$ cat config.mk
export PLATFORM = asap7
export DESIGN_NAME = wb_arbiter2
export DESIGN_NICKNAME = d
export VERILOG_FILES = /design/src/rtl/wb_arbiter2.sv
export SDC_FILE = /design/constraint.sdc
export NUM_CORES = 1
export LEC_CHECK = 0
export ABC_AREA = 1
export ABC_CLOCK_PERIOD_IN_PS = 670
export BUFFER_PORTS_ARGS = -buffer_cell BUFx2_ASAP7_75t_R
export CELL_PAD_IN_SITES_DETAIL_PLACEMENT = 0
export CELL_PAD_IN_SITES_GLOBAL_PLACEMENT = 2
export CORE_UTILIZATION = 13
export CORNER = TC
export CTS_CLUSTER_SIZE = 12
export DETAILED_ROUTE_END_ITERATION = 10
export MAX_ROUTING_LAYER = M5
export PLACE_DENSITY = 0.95
export SLEW_MARGIN = 20
export SYNTH_ARGS = -nofsm -noshare
export SYNTH_HDL_FRONTEND = slang
export SYNTH_SLANG_ARGS = --single-unit
$ cat constraint.sdc
# times in ps, capacitances in fF
create_clock -name clk -period 670 [get_ports clk]
set_input_delay 134 -clock clk [delete_from_list [all_inputs] [get_ports clk]]
set_output_delay 134 -clock clk [all_outputs]
set_load 3 [all_outputs]
$ cat src/rtl/wb_arbiter2.sv
// Two-master Wishbone B4 pipelined bus arbiter.
// One master owns the shared bus for a whole tenure (cyc high); the arbiter
// tracks outstanding strobes so the owner can never have more than MAX_OUT
// unacknowledged requests, and aborts cleanly when cyc drops early or rst hits.
//
// Handshake: a strobe is accepted on a rising edge where s_stb=1 and
// s_stall=0; a response (ack or err) retires one outstanding strobe. The owner
// sees stall=1 whenever the slave stalls or the outstanding window is full.
module wb_arbiter2 #(
    parameter int   MAX_OUT    = 4,
    parameter logic FIXED_PRIO = 1'b0
) (
    input  logic        clk,
    input  logic        rst,
    // master 0 (instruction side)
    input  logic        m0_cyc,
    input  logic        m0_stb,
    input  logic        m0_we,
    input  logic [3:0]  m0_sel,
    input  logic [31:0] m0_adr,
    input  logic [31:0] m0_dat_m,
    output logic [31:0] m0_dat_s,
    output logic        m0_ack,
    output logic        m0_err,
    output logic        m0_stall,
    // master 1 (data side)
    input  logic        m1_cyc,
    input  logic        m1_stb,
    input  logic        m1_we,
    input  logic [3:0]  m1_sel,
    input  logic [31:0] m1_adr,
    input  logic [31:0] m1_dat_m,
    output logic [31:0] m1_dat_s,
    output logic        m1_ack,
    output logic        m1_err,
    output logic        m1_stall,
    // shared downstream bus
    output logic        s_cyc,
    output logic        s_stb,
    output logic        s_we,
    output logic [3:0]  s_sel,
    output logic [31:0] s_adr,
    output logic [31:0] s_dat_m,
    input  logic [31:0] s_dat_s,
    input  logic        s_ack,
    input  logic        s_err,
    input  logic        s_stall,
    // ownership and debug visibility
    output logic [1:0]  gnt,
    output logic [1:0]  dbg_state,
    output logic [3:0]  dbg_cnt
);

    typedef enum logic [1:0] {
        IDLE = 2'd0,
        OWN0 = 2'd1,
        OWN1 = 2'd2
    } state_t;

    localparam logic [3:0] MAX_CNT = 4'(MAX_OUT);

    state_t      state_q, state_d;
    logic [3:0]  cnt_q, cnt_d;
    logic        last_gnt_q, last_gnt_d;   // 0 = m0 was last owner, 1 = m1

    logic        full;
    logic        resp_ok;
    logic        own_cyc;
    logic        accept;
    logic        retire;

    assign full      = (cnt_q == MAX_CNT);
    // Responses with nothing outstanding are stray and must be dropped.
    assign resp_ok   = (cnt_q != 4'd0);
    assign own_cyc   = (state_q == OWN1) ? m1_cyc : m0_cyc;
    assign accept    = s_stb & ~s_stall;
    assign retire    = (s_ack | s_err) & resp_ok;
    assign m0_dat_s  = s_dat_s;
    assign m1_dat_s  = s_dat_s;
    assign dbg_state = state_q;
    assign dbg_cnt   = cnt_q;

    // Bus multiplexing and per-master response routing for the current owner.
    always_comb begin
        s_cyc    = 1'b0;
        s_stb    = 1'b0;
        s_we     = 1'b0;
        s_sel    = 4'd0;
        s_adr    = 32'd0;
        s_dat_m  = 32'd0;
        m0_ack   = 1'b0;
        m0_err   = 1'b0;
        m0_stall = 1'b1;
        m1_ack   = 1'b0;
        m1_err   = 1'b0;
        m1_stall = 1'b1;
        gnt      = 2'b00;
        case (state_q)
            OWN0: begin
                gnt      = 2'b01;
                s_cyc    = m0_cyc;
                s_stb    = m0_stb & ~full;
                s_we     = m0_we;
                s_sel    = m0_sel;
                s_adr    = m0_adr;
                s_dat_m  = m0_dat_m;
                m0_ack   = s_ack & resp_ok;
                m0_err   = s_err & resp_ok;
                m0_stall = s_stall | full;
            end
            OWN1: begin
                gnt      = 2'b10;
                s_cyc    = m1_cyc;
                s_stb    = m1_stb & ~full;
                s_we     = m1_we;
                s_sel    = m1_sel;
                s_adr    = m1_adr;
                s_dat_m  = m1_dat_m;
                m1_ack   = s_ack & resp_ok;
                m1_err   = s_err & resp_ok;
                m1_stall = s_stall | full;
            end
            default: ;
        endcase
    end

    // Next-state: arbitration in IDLE, tenure tracking and outstanding count.
    always_comb begin
        state_d    = state_q;
        cnt_d      = cnt_q;
        last_gnt_d = last_gnt_q;
        case (state_q)
            IDLE: begin
                cnt_d = 4'd0;
                if (m0_cyc && m1_cyc) begin
                    state_d = (FIXED_PRIO || last_gnt_q) ? OWN0 : OWN1;
                end else if (m0_cyc) begin
                    state_d = OWN0;
                end else if (m1_cyc) begin
                    state_d = OWN1;
                end
            end
            OWN0, OWN1: begin
                if (!own_cyc) begin
                    // Normal end or abort: outstanding responses are forgotten.
                    state_d    = IDLE;
                    cnt_d      = 4'd0;
                    last_gnt_d = (state_q == OWN1);
                end else if (accept && !retire) begin
                    cnt_d = cnt_q + 4'd1;
                end else if (retire && !accept) begin
                    cnt_d = cnt_q - 4'd1;
                end
            end
            default: begin
                state_d = IDLE;
                cnt_d   = 4'd0;
            end
        endcase
    end

    // State registers with synchronous reset; m1 counts as last owner so m0 wins the first tie.
    always_ff @(posedge clk) begin
        if (rst) begin
            state_q    <= IDLE;
            cnt_q      <= 4'd0;
            last_gnt_q <= 1'b1;
        end else begin
            state_q    <= state_d;
            cnt_q      <= cnt_d;
            last_gnt_q <= last_gnt_d;
        end
    end

endmodule

Word level (Yosys, flattened, before mapping)
Index checks and enable logic that the tools add are counted.
{"block": "classes", "eq_ne": 5, "mux": 22, "bitwise": 12, "n_addsub": 2, "n_reduce_logical": 12}
{"op": "32-bit case mux with 2 select lines", "count": 2}
{"op": "2-bit two-way mux", "count": 5}
{"op": "4-bit two-way mux", "count": 2}
{"op": "2-bit case mux with 2 select lines", "count": 2}
{"op": "4-bit case mux with 2 select lines", "count": 1}
{"op": "1-bit two-way mux", "count": 7}
{"op": "1-bit bitwise AND", "count": 6}
{"op": "1-bit case mux with 2 select lines", "count": 3}
{"op": "4-bit by 1-bit adder with 4-bit output (second input constant)", "count": 1}
{"op": "4-bit by 3-bit == test with 1-bit output (second input constant)", "count": 1}
{"op": "4-bit != test (second input constant)", "count": 1}
{"op": "1-bit inverter", "count": 4}
{"op": "2-bit AND reduction", "count": 2}
{"op": "4-bit nonzero test", "count": 1}
{"op": "4-bit by 1-bit subtractor with 4-bit output (second input constant)", "count": 1}
{"op": "1-bit logical AND", "count": 3}
{"op": "3-bit OR reduction", "count": 1}
{"op": "2-bit by 1-bit == test with 1-bit output (second input constant)", "count": 1}
{"op": "2-bit == test (second input constant)", "count": 1}
{"op": "1-bit logical NOT", "count": 2}
{"op": "2-bit logical NOT", "count": 1}
{"op": "2-bit != test (second input constant)", "count": 1}
{"op": "1-bit OR", "count": 2}
{"op": "2-bit nonzero test", "count": 1}
{"op": "2-bit OR reduction", "count": 1}
{"block": "totals", "ff_bits": 7, "output_inout_bits": 149, "elab_cells": 56, "input_bits": 179}

Depth between registers and ports, before layout
Gate-level depths: netlist of run 1.
{"block": "logic_depth", "depth_word": 9, "depth_mapped": 13, "depth_no_buf": 13}

Worst setup path before layout of run 1
No wires, ideal clock.
{"block": "synth_timing", "kind": "register to output", "startpoint": "reg state_q[1] (netlist: dbg_state[1])", "endpoint": "out s_adr[24]", "setup_slack_ps": 315.7, "stages_incl_launch_ff": 6, "arrival_time_ps": 220.3, "path_buffers": 1, "t_required_ps": 536.0, "path_cell_list": "DFFHQNx1 > INVx4 > NAND2x2 > INVx1 > BUFx2 > AO22x1"}
{"block": "synth_between", "elab_chain_cells": 2, "word_cells_on_any_way": 3, "classes_between": "2 x eq/ne; 1 x mux"}
{"item": "start: declaration", "line_no": "62", "source": "state_t state_q, state_d;"}
{"item": "start signal: assignment", "line_no": "169", "source": "state_q <= state_d;"}
{"item": "2-bit == test / 2-bit by 1-bit == test with 1-bit output (equally long branches)", "line_no": "98", "source": "case (state_q)"}
{"item": "32-bit case mux with 2 select lines *", "line_no": "98"}
{"item": "end: declaration", "line_no": "42", "source": "output logic [31:0] s_adr,"}
Every way passes the cells marked *; elsewhere a longest branch is shown, timed or not.

Worst setup path in the final report of run 1
{"block": "layout_timing", "startpoint": "reg state_q[1] (netlist: dbg_state[1])", "endpoint": "out s_adr[3]"}
The elaborated chain is that of the path after synthesis.

==> metrics.yaml, run 1 <==
clocking:
  cts_inserted_buffers: 3
  clk_path_buf_depth: 2
  cts-resized-gates: 0
  cts_root_buffer: "BUFx4"
  clkTransAtPathRegs_ps: 13
  clkLatencyLatePin_ps: 46
  cts_tree: "built"
  hold_buffers: 0
  h-tree-depth: 1
  post-cts-setup-buffers: 0
  clock-sinks: 7
finish:
  drive_gt1_share_pct: 66.3
  fin_util_pct: 21.2
  layoutNonFillerInstCount: 492
  fin_nets: 573
  area_growth_pct: 59.7
  num-fill-cells: 779
  diodes: 0
sta:
  final_hold_viol_count: 0
  fin_crit_ps: 511
  skew_ps: 1.28
  max_slew_margin_pct: 37.0
  finalSetupViolCount: 0
  fin_crit_sh_pct: 76.2
  rsz0062_at_grt: "false"
  fmax_mhz: 1960
  hold-worst-slack_ps: 66.5
  drv_slew: 0
  tightestPinTransition_ps: 202
  setup_tns_ps: 0
synth:
  synthFlopType: "DFFHQNx1"
  synthArstFlopShare_pct: 0
  yosysSeqAreaShare_pct: 8.39
  yosys.area.top_type_share_pct: 37.2
  synth_nets: 414
  ys_types: 27
  yosys.area_share.simple_pct: 15.2
  synth-seq-cells: 7
  ys_warn_count: 1
  ys_top_cells_by_area: "AO22x1, BUFx2, DFFHQNx1, NOR2x1, INVx1"
  synth_most_common_cell: "BUFx2"
  synth_common_cells: "BUFx2, AO22x1, INVx1"
  synth_area_leader_cell: "AO22x1"
  netlist_instances: 234
  synth-compound-area-share_pct: 45.6
  synth_comb_area_leader: "compound AO/OA/AOI/OAI gates"
  synth_area_per_cell_sq_um: 0.104
  syn_area_sq_um: 24.3
  synthXorXnorAreaFrac_pct: 1.38
  synth_fa_ha_area_share_pct: 0.839
route:
  drcViolationCount: 0
  drt-total-wl_um: 1020
  vias: 2861
  drt_first_pass_iters: 2
  drtIter0Drc: 19
  ant_nets: 0
  wire_per_inst_um: 2.06
  viasPerCell: 5.82
pwr:
  pwr-share-comb_pct: 68.2
  net-switching-power_mw: 0.0352
  total_power_mw: 0.0877
  p_int_mw: 0.0524
  pwr-share-seq_pct: 15.8
  ir_worst_vdd_mv: 0.570
  p_leak_nw: 34.0
  switching_share_pct: 40.2
  p_per_area_nw_per_um2: 2260
  clockPowerShare_pct: 16.1
setup_path:
  arrival_ps: 377
  slowest_stage: "DFFHQNx1"
  startpoint_type: "register"
  critPathKind: "reg -> out"
  endpoint_kind: "output port"
  r2r-start: "dbg_cnt[3]"
  r2r_end: "dbg_cnt[2]"
  reg2regPathDepth: 12
  rrSetupSlack_ps: 342
  path_max_fanout: 40
  worstPathRequired_ps: 536
  critical_path.max_stage_delay_ps: 76
  cp-startpoint: "dbg_state[1]"
  cp_cell_sequence: "INVx4, NAND2x2, INVx1, BUFx3, AO22x1, BUFx2"
min_path:
  worstHoldPathCells: 1
  worstHoldStart: "dbg_cnt[1]"
  holdPathEnd: "dbg_cnt[1]"
  hp-class: "reg -> reg"
die:
  start_util_pct: 13.2
  rows: 50
  ios: 328
  die_w_um: 15.7
  die_h_um: 15.7
  core_region_area_sq_um: 184
  die-area_sq_um: 246
placement:
  numPortBuffers: 231
  dp_hpwl_um: 893
  gp_congestion: 0.556
  dp_cells: 488
flow_run:
  maxCapViolCount: 0
global_routing:
  grt_util_all_layers_pct: 5.91
  grt_overflow_total: 0
  grt_pass1_vias: 2715
  grt_max_degree: 41
  grt_pass1_wl_um: 1450
run_status:
  status: "complete, no violations"
[through the flow]
stage	setup WS, ps	cell area, sq um
floorplan	316	24.3
CTS	158	38.9
detailed placement	209	38.5
global placement	209	38.5
global route	139	38.9
finish	159	38.9
[flip-flops by register name (all words and copies together), names as in the netlist]
signal      flops
dbg_cnt         4
dbg_state       2
last_gnt_q      1
[layout make-up]
class	count	area, sq um	area share [%]
sequential	7	2.04	5.25
tap	100	2.92	7.50
inverter	25	1.20	3.08
clock buffer	4	0.379	0.975
timing repair buffer	233	17.0	43.8
multi-input combinational	123	15.3	39.4
[metal layers]
metal / track usage (%) / routed length [um] / share of wire, %
M7: - / 0 / 0
M3: 8.14 / 387 / 38
M4: 3.19 / 200 / 20
M5: 2.60 / 117 / 12
M6: - / 0 / 0
M2: 8.62 / 310 / 31
[power by group through the flow]
stage / sequential (mW) / clock (mW) / combinational (mW)
global placement: 0.0142 / 0 / 0.0605
floorplan: 0.0141 / 0 / 0.0443
CTS: 0.0138 / 0.0143 / 0.0605
global route: 0.0139 / 0.0150 / 0.0625
finish: 0.0138 / 0.0141 / 0.0598
detailed placement: 0.0142 / 0 / 0.0603
[how the worst max path moves through the flow]
stage / depth (start not counted) / slack [ps] / to
3_3_place_gp: 6 / 209 / s_dat_m[28]
3_5_place_dp: 6 / 209 / s_dat_m[25]
4_1_cts: 6 / 158 / s_dat_m[25]
2_1_floorplan: 5 / 316 / s_adr[24]
5_1_grt: 6 / 139 / s_dat_m[29]
6_report: 6 / 159 / s_adr[3]
[cells in the final DEF, fill, tap and decap left out, types with 4 or more instances in the layout]
| cell | synthesis | layout |
|---|---|---|
| BUFx2 | 78 | 232 |
| NOR2x2 | 6 | 6 |
| INVx1 | 21 | 21 |
| OAI21x1 | 6 | 6 |
| DFFHQNx1 | 7 | 7 |
| AND2x2 | 4 | 4 |
| AO22x1 | 69 | 69 |
| NOR2x1 | 11 | 11 |
[critical path, delay by kind of cell (launching register included)]
kind / cells / cell delay [ps]
buf+inv: 4 / 175
flops: 1 / 76
compound gates: 1 / 43
simple gates: 1 / 23
[cells by family (layout without fill, tap and decap cells)]
| family | after synthesis | in the layout |
|---|---|---|
| AO/OA/AOI/OAI | 87 | 87 |
| XOR/XNOR | 2 | 2 |
| adder cells (fa/ha/maj) | 1 | 1 |
| buffers and inverters | 104 | 262 |
| flip-flops | 7 | 7 |
| AND/OR/NAND/NOR | 33 | 33 |
(Power assumes the default switching activity.)
==> run 2: changes to the inputs <==
--- a/config.mk
+++ b/config.mk
@@ -6,16 +6,16 @@
 export NUM_CORES = 1
 export LEC_CHECK = 0
 export ABC_AREA = 1
-export ABC_CLOCK_PERIOD_IN_PS = 670
+export ABC_CLOCK_PERIOD_IN_PS = 490
 export BUFFER_PORTS_ARGS = -buffer_cell BUFx2_ASAP7_75t_R
 export CELL_PAD_IN_SITES_DETAIL_PLACEMENT = 0
 export CELL_PAD_IN_SITES_GLOBAL_PLACEMENT = 2
-export CORE_UTILIZATION = 13
+export CORE_UTILIZATION = 12
 export CORNER = TC
 export CTS_CLUSTER_SIZE = 12
 export DETAILED_ROUTE_END_ITERATION = 10
 export MAX_ROUTING_LAYER = M5
-export PLACE_DENSITY = 0.95
+export PLACE_DENSITY = 0.9
 export SLEW_MARGIN = 20
 export SYNTH_ARGS = -nofsm -noshare
 export SYNTH_HDL_FRONTEND = slang
==> constraint.sdc (replaced) <==
# times in ps, capacitances in fF
create_clock -name clk -period 490 [get_ports clk]
set_input_delay 98 -clock clk [delete_from_list [all_inputs] [get_ports clk]]
set_output_delay 98 -clock clk [all_outputs]
set_load 3 [all_outputs]
==> run 2 against run 1 <==
- flip-flop and latch count unchanged
- die area increased by 7.3%
- critical path depth decreased by 1
- clock-buffer cell count unchanged
- sequential share of layout area about the same
- total power increased by 36%
- sequential power increased by 37%
- non-clock buffer count increased by 1
- worst setup slack got worse by 91 ps
- final area increased by 0.53%
- wire length decreased by 4.2%
- largest power group unchanged
==> metrics.yaml, run 2 (synthesis results as in run 1) <==
min_path:
  hp-class: "reg -> reg"
  worstHoldPathCells: 1  # unchanged
global_routing:
  grt_overflow_total: 0  # unchanged
  grt_pass1_vias: 2776  # +2.2%
  grt_max_degree: 71  # +73%
  grt_pass1_wl_um: 1420  # -2.5%
  grt_util_all_layers_pct: 5.25  # -0.66 points
clocking:
  cts_tree: "built"
  cts_root_buffer: "BUFx4"
  cts_inserted_buffers: 3  # unchanged
  clk_path_buf_depth: 2  # unchanged
  h-tree-depth: 1  # unchanged
  cts-resized-gates: 0  # unchanged
  post-cts-setup-buffers: 0  # unchanged
  hold_buffers: 0  # unchanged
  clock-sinks: 7  # unchanged
  clkTransAtPathRegs_ps: 13  # about the same
  clkLatencyLatePin_ps: 46  # about the same
finish:
  fin_nets: 574  # +0.17%
  largest_register_ffs: 4  # unchanged
  regArea_sq_um: 2.04  # unchanged
  multi_input_area_sq_um: 15.3  # unchanged
  diodes: 0  # unchanged
  area_growth_pct: 60.6
  num-fill-cells: 843  # +8.2%
  final_common_cell: "BUFx2"
  final_cell_mix: "BUFx2, AO22x1, INVx1"
  drive_gt1_share_pct: 66.4  # +0.086 points
route:
  drcViolationCount: 0  # unchanged
  vias: 2826  # -1.2%
  wire_per_inst_um: 1.96  # -5.2%
  drtIter0Drc: 69  # +50
  ant_nets: 0  # unchanged
  viasPerCell: 5.69  # -2.2%
  drt-total-wl_um: 972  # -4.2%
  drt_first_pass_iters: 2  # unchanged
sta:
  skew_ps: 0.942  # -0.335 ps
  fin_crit_ps: 421
  tightestPinTransition_ps: 144  # -57.7 ps
  rsz0062_at_grt: "false"
  setup_tns_ps: 0  # unchanged
  layout_setup_ws_ps: 68.5  # -90.7 ps
  max_slew_margin_pct: 55.0  # +18 points
  fin_crit_sh_pct: 86.0
  final_hold_viol_count: 0  # unchanged
  finalSetupViolCount: 0  # unchanged
  fmax_mhz: 2370
  drv_slew: 0  # unchanged
pwr:
  net-switching-power_mw: 0.0477  # +35%
  pwr-share-comb_pct: 68.1  # about the same
  p_leak_nw: 34.2  # +0.48%
  switching_share_pct: 39.9  # -0.27 points
  p_int_mw: 0.0717  # +37%
  ir_worst_vdd_mv: 0.931  # +63%
  p_per_area_nw_per_um2: 3050  # +35%
  pwr-share-seq_pct: 15.9  # about the same
  clockPowerShare_pct: 16.1  # about the same
die:
  die_w_um: 16.2  # +3.6%
  die-area_sq_um: 264  # +7.3%
  core_region_area_sq_um: 199  # +8.5%
  ios: 328  # unchanged
  start_util_pct: 12.2  # -1.0 points
  die_h_um: 16.2  # +3.6%
  rows: 52  # +4.0%
setup_path:
  critPathKind: "reg -> out"
  arrival_ps: 324  # -53 ps
  endpoint_kind: "output port"
  rrSetupSlack_ps: 159  # -184 ps
  startpoint_type: "register"
  reg2regPathDepth: 12  # unchanged
  worstPathRequired_ps: 392  # -144 ps
  path_max_fanout: 70  # +75%
flow_run:
  maxCapViolCount: 0  # unchanged
placement:
  numPortBuffers: 231  # unchanged
  dp_slack_ps: 124  # -85.2 ps
  dp_hpwl_um: 845  # -5.3%
  gp_congestion: 0.566  # +1.7%
run_status:
  status: "complete, no violations"
-- run 2: stage by stage --
step / hold WS, ps / instances / utilization (%) / instance area (sq um) / power [mW]
final: 65.9 / 497 / 19.6 / 39.1 / 0.119
after global routing: 69.3 / 497 / 19.6 / 39.1 / 0.124
after CTS: 66.5 / 497 / 19.6 / 39.1 / 0.121
after detailed placement: 66.1 / 493 / 19.4 / 38.7 / 0.102
after global placement: 66.6 / 493 / 19.4 / 38.7 / 0.102
after floorplan: 63.5 / 234 / - / 24.3 / 0.0798
-- run 2: worst max-delay path: stages (launching register included) --
cell,delay (ps)
DFFHQNx1,76
INVx4,17
NOR2x1,23
BUFx3,68
AO22x1,48
BUFx2,25
-- run 2: power by group through the flow --
stage	clock network [mW]	logic, mW	registers, mW
after floorplan	0	0.0605	0.0193
after global placement	0	0.0824	0.0194
after detailed placement	0	0.0821	0.0194
after CTS	0.0196	0.0822	0.0189
after global routing	0.0205	0.0850	0.0190
final	0.0192	0.0812	0.0189
-- run 2: final timing paths --
path,from,endpoint
min,dbg_cnt[1],dbg_cnt[1]
max,dbg_state[1],s_adr[4]
min reg2reg,dbg_cnt[1],dbg_cnt[1]
max reg2reg,dbg_cnt[3],dbg_cnt[2]
-- run 2: final cells by class --
cell class | instances | share of cell area, %
timing repair buffer | 234 | 43.8
multi-input combinational | 123 | 39.2
tap | 104 | 7.76
sequential | 7 | 5.22
inverter | 25 | 3.06
clock buffer | 4 | 0.970
-- run 2: metal layers --
layer / global-route usage (%) / part of all wire, % / wire (um)
M4: 2.30 / 15 / 144
M5: 3.01 / 15 / 142
M2: 7.58 / 31 / 306
M6: - / 0 / 0
M7: - / 0 / 0
M3: 7.19 / 39 / 379
==> run 3: changes to the inputs <==
--- a/config.mk
+++ b/config.mk
@@ -16,6 +16,7 @@
 export DETAILED_ROUTE_END_ITERATION = 10
 export MAX_ROUTING_LAYER = M5
 export PLACE_DENSITY = 0.9
+export RECOVER_POWER = 100
 export SLEW_MARGIN = 20
 export SYNTH_ARGS = -nofsm -noshare
 export SYNTH_HDL_FRONTEND = slang
==> run 3 against run 2 <==
- sequential share of layout area about the same
- hold slack improved by 0.21 ps
- largest cell class unchanged
- utilization decreased by 0.088 points
- flip-flop and latch count unchanged
- register-to-register slack got worse by 9 ps
- clock power about the same
- final area decreased by 0.45%
- combinational power about the same
- cell count unchanged
- critical path depth increased by 1
- clock-buffer cell count unchanged
==> metrics.yaml, run 3 (synthesis results as in run 1) <==
finish:
  fin_nets: 574  # unchanged
  drive_gt1_share_pct: 65.4  # -1.0 points
  final_cell_mix: "BUFx2, AO22x1, INVx1"
  final_common_cell: "BUFx2"
  diodes: 0  # unchanged
  largest_register_ffs: 4  # unchanged
  num-fill-cells: 845  # +0.24%
  area_growth_pct: 59.9
pwr:
  clockPowerShare_pct: 16.3  # +0.2 points
  pwr-share-seq_pct: 15.8  # about the same
  pwr-share-comb_pct: 67.9  # -0.2 points
  net-switching-power_mw: 0.0476  # -0.17%
  ir_worst_vdd_mv: 0.938  # +0.73%
  p_int_mw: 0.0715  # -0.28%
  p_leak_nw: 33.8  # -1.1%
  switching_share_pct: 40.0  # about the same
  p_per_area_nw_per_um2: 3060  # +0.21%
global_routing:
  grt_pass1_wl_um: 1420  # unchanged
  grt_overflow_total: 0  # unchanged
  grt_util_all_layers_pct: 5.25  # unchanged
  grt_pass1_vias: 2776  # unchanged
  grt_max_degree: 71  # unchanged
clocking:
  clkTransAtPathRegs_ps: 13  # about the same
  cts_inserted_buffers: 3  # unchanged
  clock-sinks: 7  # unchanged
  cts-resized-gates: 0  # unchanged
  hold_buffers: 0  # unchanged
  clkLatencyLatePin_ps: 46  # about the same
  clk_path_buf_depth: 2  # unchanged
  cts_root_buffer: "BUFx4"
  post-cts-setup-buffers: 0  # unchanged
  h-tree-depth: 1  # unchanged
  cts_tree: "built"
route:
  drtIter0Drc: 70  # +1.4%
  wl_m2_um: 306  # unchanged
  m4_length_um: 145  # +0.69%
  vias: 2814  # -0.42%
  viasPerCell: 5.66  # -0.42%
  ant_nets: 0  # unchanged
  m3RoutedLength_um: 377  # -0.53%
  wire_per_inst_um: 1.95  # -0.10%
  drt-total-wl_um: 971  # -0.10%
  drcViolationCount: 0  # unchanged
  drt_first_pass_iters: 2  # unchanged
min_path:
  hp-class: "reg -> reg"
setup_path:
  reg2regPathDepth: 12  # unchanged
  rrSetupSlack_ps: 150  # -9 ps
  crit_family: "buffers and inverters"
  critical_path.max_stage_delay_ps: 76  # about the same
  endpoint_kind: "output port"
  startpoint_type: "register"
  r2r-start: "dbg_state[1]"
  slowest_stage: "DFFHQNx1"
  worstPathRequired_ps: 392  # about the same
  crit_buf_inv: 4  # +1
  critPathKind: "reg -> out"
  arrival_ps: 329  # +6 ps
  cp_cell_sequence: "INVx4, NAND2x1, INVx1, BUFx2, AO22x1, BUFx2"
  setup.worst_path.end: "s_adr[28]"
  cp.depth: 6  # +1
  cp-startpoint: "dbg_state[1]"
  crit_top_cell: "BUFx2"
  path_max_fanout: 39  # -44%
  r2r_end: "dbg_cnt[2]"
sta:
  drv_slew: 0  # unchanged
  fin_crit_ps: 427  # +5.98 ps
  final_hold_viol_count: 0  # unchanged
  layout_setup_ws_ps: 62.5  # -5.98 ps
  skew_ps: 1.12  # +0.173 ps
  fmax_mhz: 2340  # -1.4%
  max_slew_margin_pct: 55.0  # about the same
  fin_crit_sh_pct: 87.2  # +1.2 points
  finalSetupViolCount: 0  # unchanged
  setup_tns_ps: 0  # unchanged
  hold-worst-slack_ps: 66.1  # +0.209 ps
  rsz0062_at_grt: "false"
  tightestPinTransition_ps: 144  # +0.173 ps
placement:
  numPortBuffers: 231  # unchanged
  dp_slack_ps: 124  # unchanged
  dp_hpwl_um: 845  # unchanged
  gp_congestion: 0.566  # unchanged
run_status:
  status: "complete, no violations"
die:
  die-area_sq_um: 264  # unchanged
  die_w_um: 16.2  # unchanged
  start_util_pct: 12.2  # unchanged
  rows: 52  # unchanged
  core_region_area_sq_um: 199  # unchanged
  die_h_um: 16.2  # unchanged
  ios: 328  # unchanged
flow_run:
  maxCapViolCount: 0  # unchanged
run 3: cell count changes in the layout (fill, tap and decap cells not counted):
cell     change
NOR2x1       +1
NAND2x1      +1
BUFx2        +2
INVx1        +2
BUFx3        -2
NOR2x2       -1
NAND2x2      -1
INVx2        -2
run 3: through the flow:
stage	instances	area (sq um)	total power, mW	util [%]
finish	497	38.9	0.119	19.5
global route	497	38.9	0.124	19.5
detailed placement	493	38.7	0.102	19.4
global placement	493	38.7	0.102	19.4
CTS	497	39.1	0.121	19.6
floorplan	234	24.3	0.0798	-
run 3: worst register-to-register path: stages, from the launching register on:
cell      delay [ps]
DFFHQNx1          76
INVx4             15
NAND2x1           34
OAI21x1           32
NAND3x2           35
NOR2x2            16
INVx1             17
FAx1              27
INVx1             19
AOI21x1           12
NOR2x1            19
AND2x2            24
NOR2x1            11
run 3: area by class of cell:
| class | count | area, sq um | area share, % |
|---|---|---|---|
| Clock buffer | 4 | 0.379 | 0.975 |
| Inverter | 25 | 1.17 | 3.00 |
| Multi-Input combinational cell | 123 | 15.2 | 39.1 |
| Sequential cell | 7 | 2.04 | 5.25 |
| Tap cell | 104 | 3.03 | 7.80 |
| Timing Repair Buffer | 234 | 17.1 | 43.9 |
run 3: worst min path at each step:
stage | from | to | slack [ps] | cells past startpoint
final | dbg_cnt[1] | dbg_cnt[1] | 66 | 1
after global routing | dbg_cnt[1] | dbg_cnt[1] | 69 | 1
after CTS | dbg_cnt[1] | dbg_cnt[1] | 67 | 1
after detailed placement | dbg_cnt[1] | dbg_cnt[1] | 66 | 1
after global placement | dbg_cnt[1] | dbg_cnt[1] | 67 | 1
after floorplan | dbg_cnt[1] | dbg_cnt[1] | 63 | 1
run 3: power by group through the flow:
stage	Combinational [mW]	Clock, mW	Sequential, mW
after floorplan	0.0605	0	0.0193
after global placement	0.0824	0	0.0194
after detailed placement	0.0821	0	0.0194
after CTS	0.0822	0.0196	0.0189
after global routing	0.0847	0.0205	0.0188
final	0.0809	0.0194	0.0188
run 3: per-layer routing:
layer / GRT usage, % / up-vias / part of all wire (%)
M7: - / - / 0
M2: 7.58 / 1242 / 32
M6: - / 0 / 0
M1: - / 1079 / -
M3: 7.19 / 266 / 39
M4: 2.30 / 227 / 15
M5: 3.01 / 0 / 15
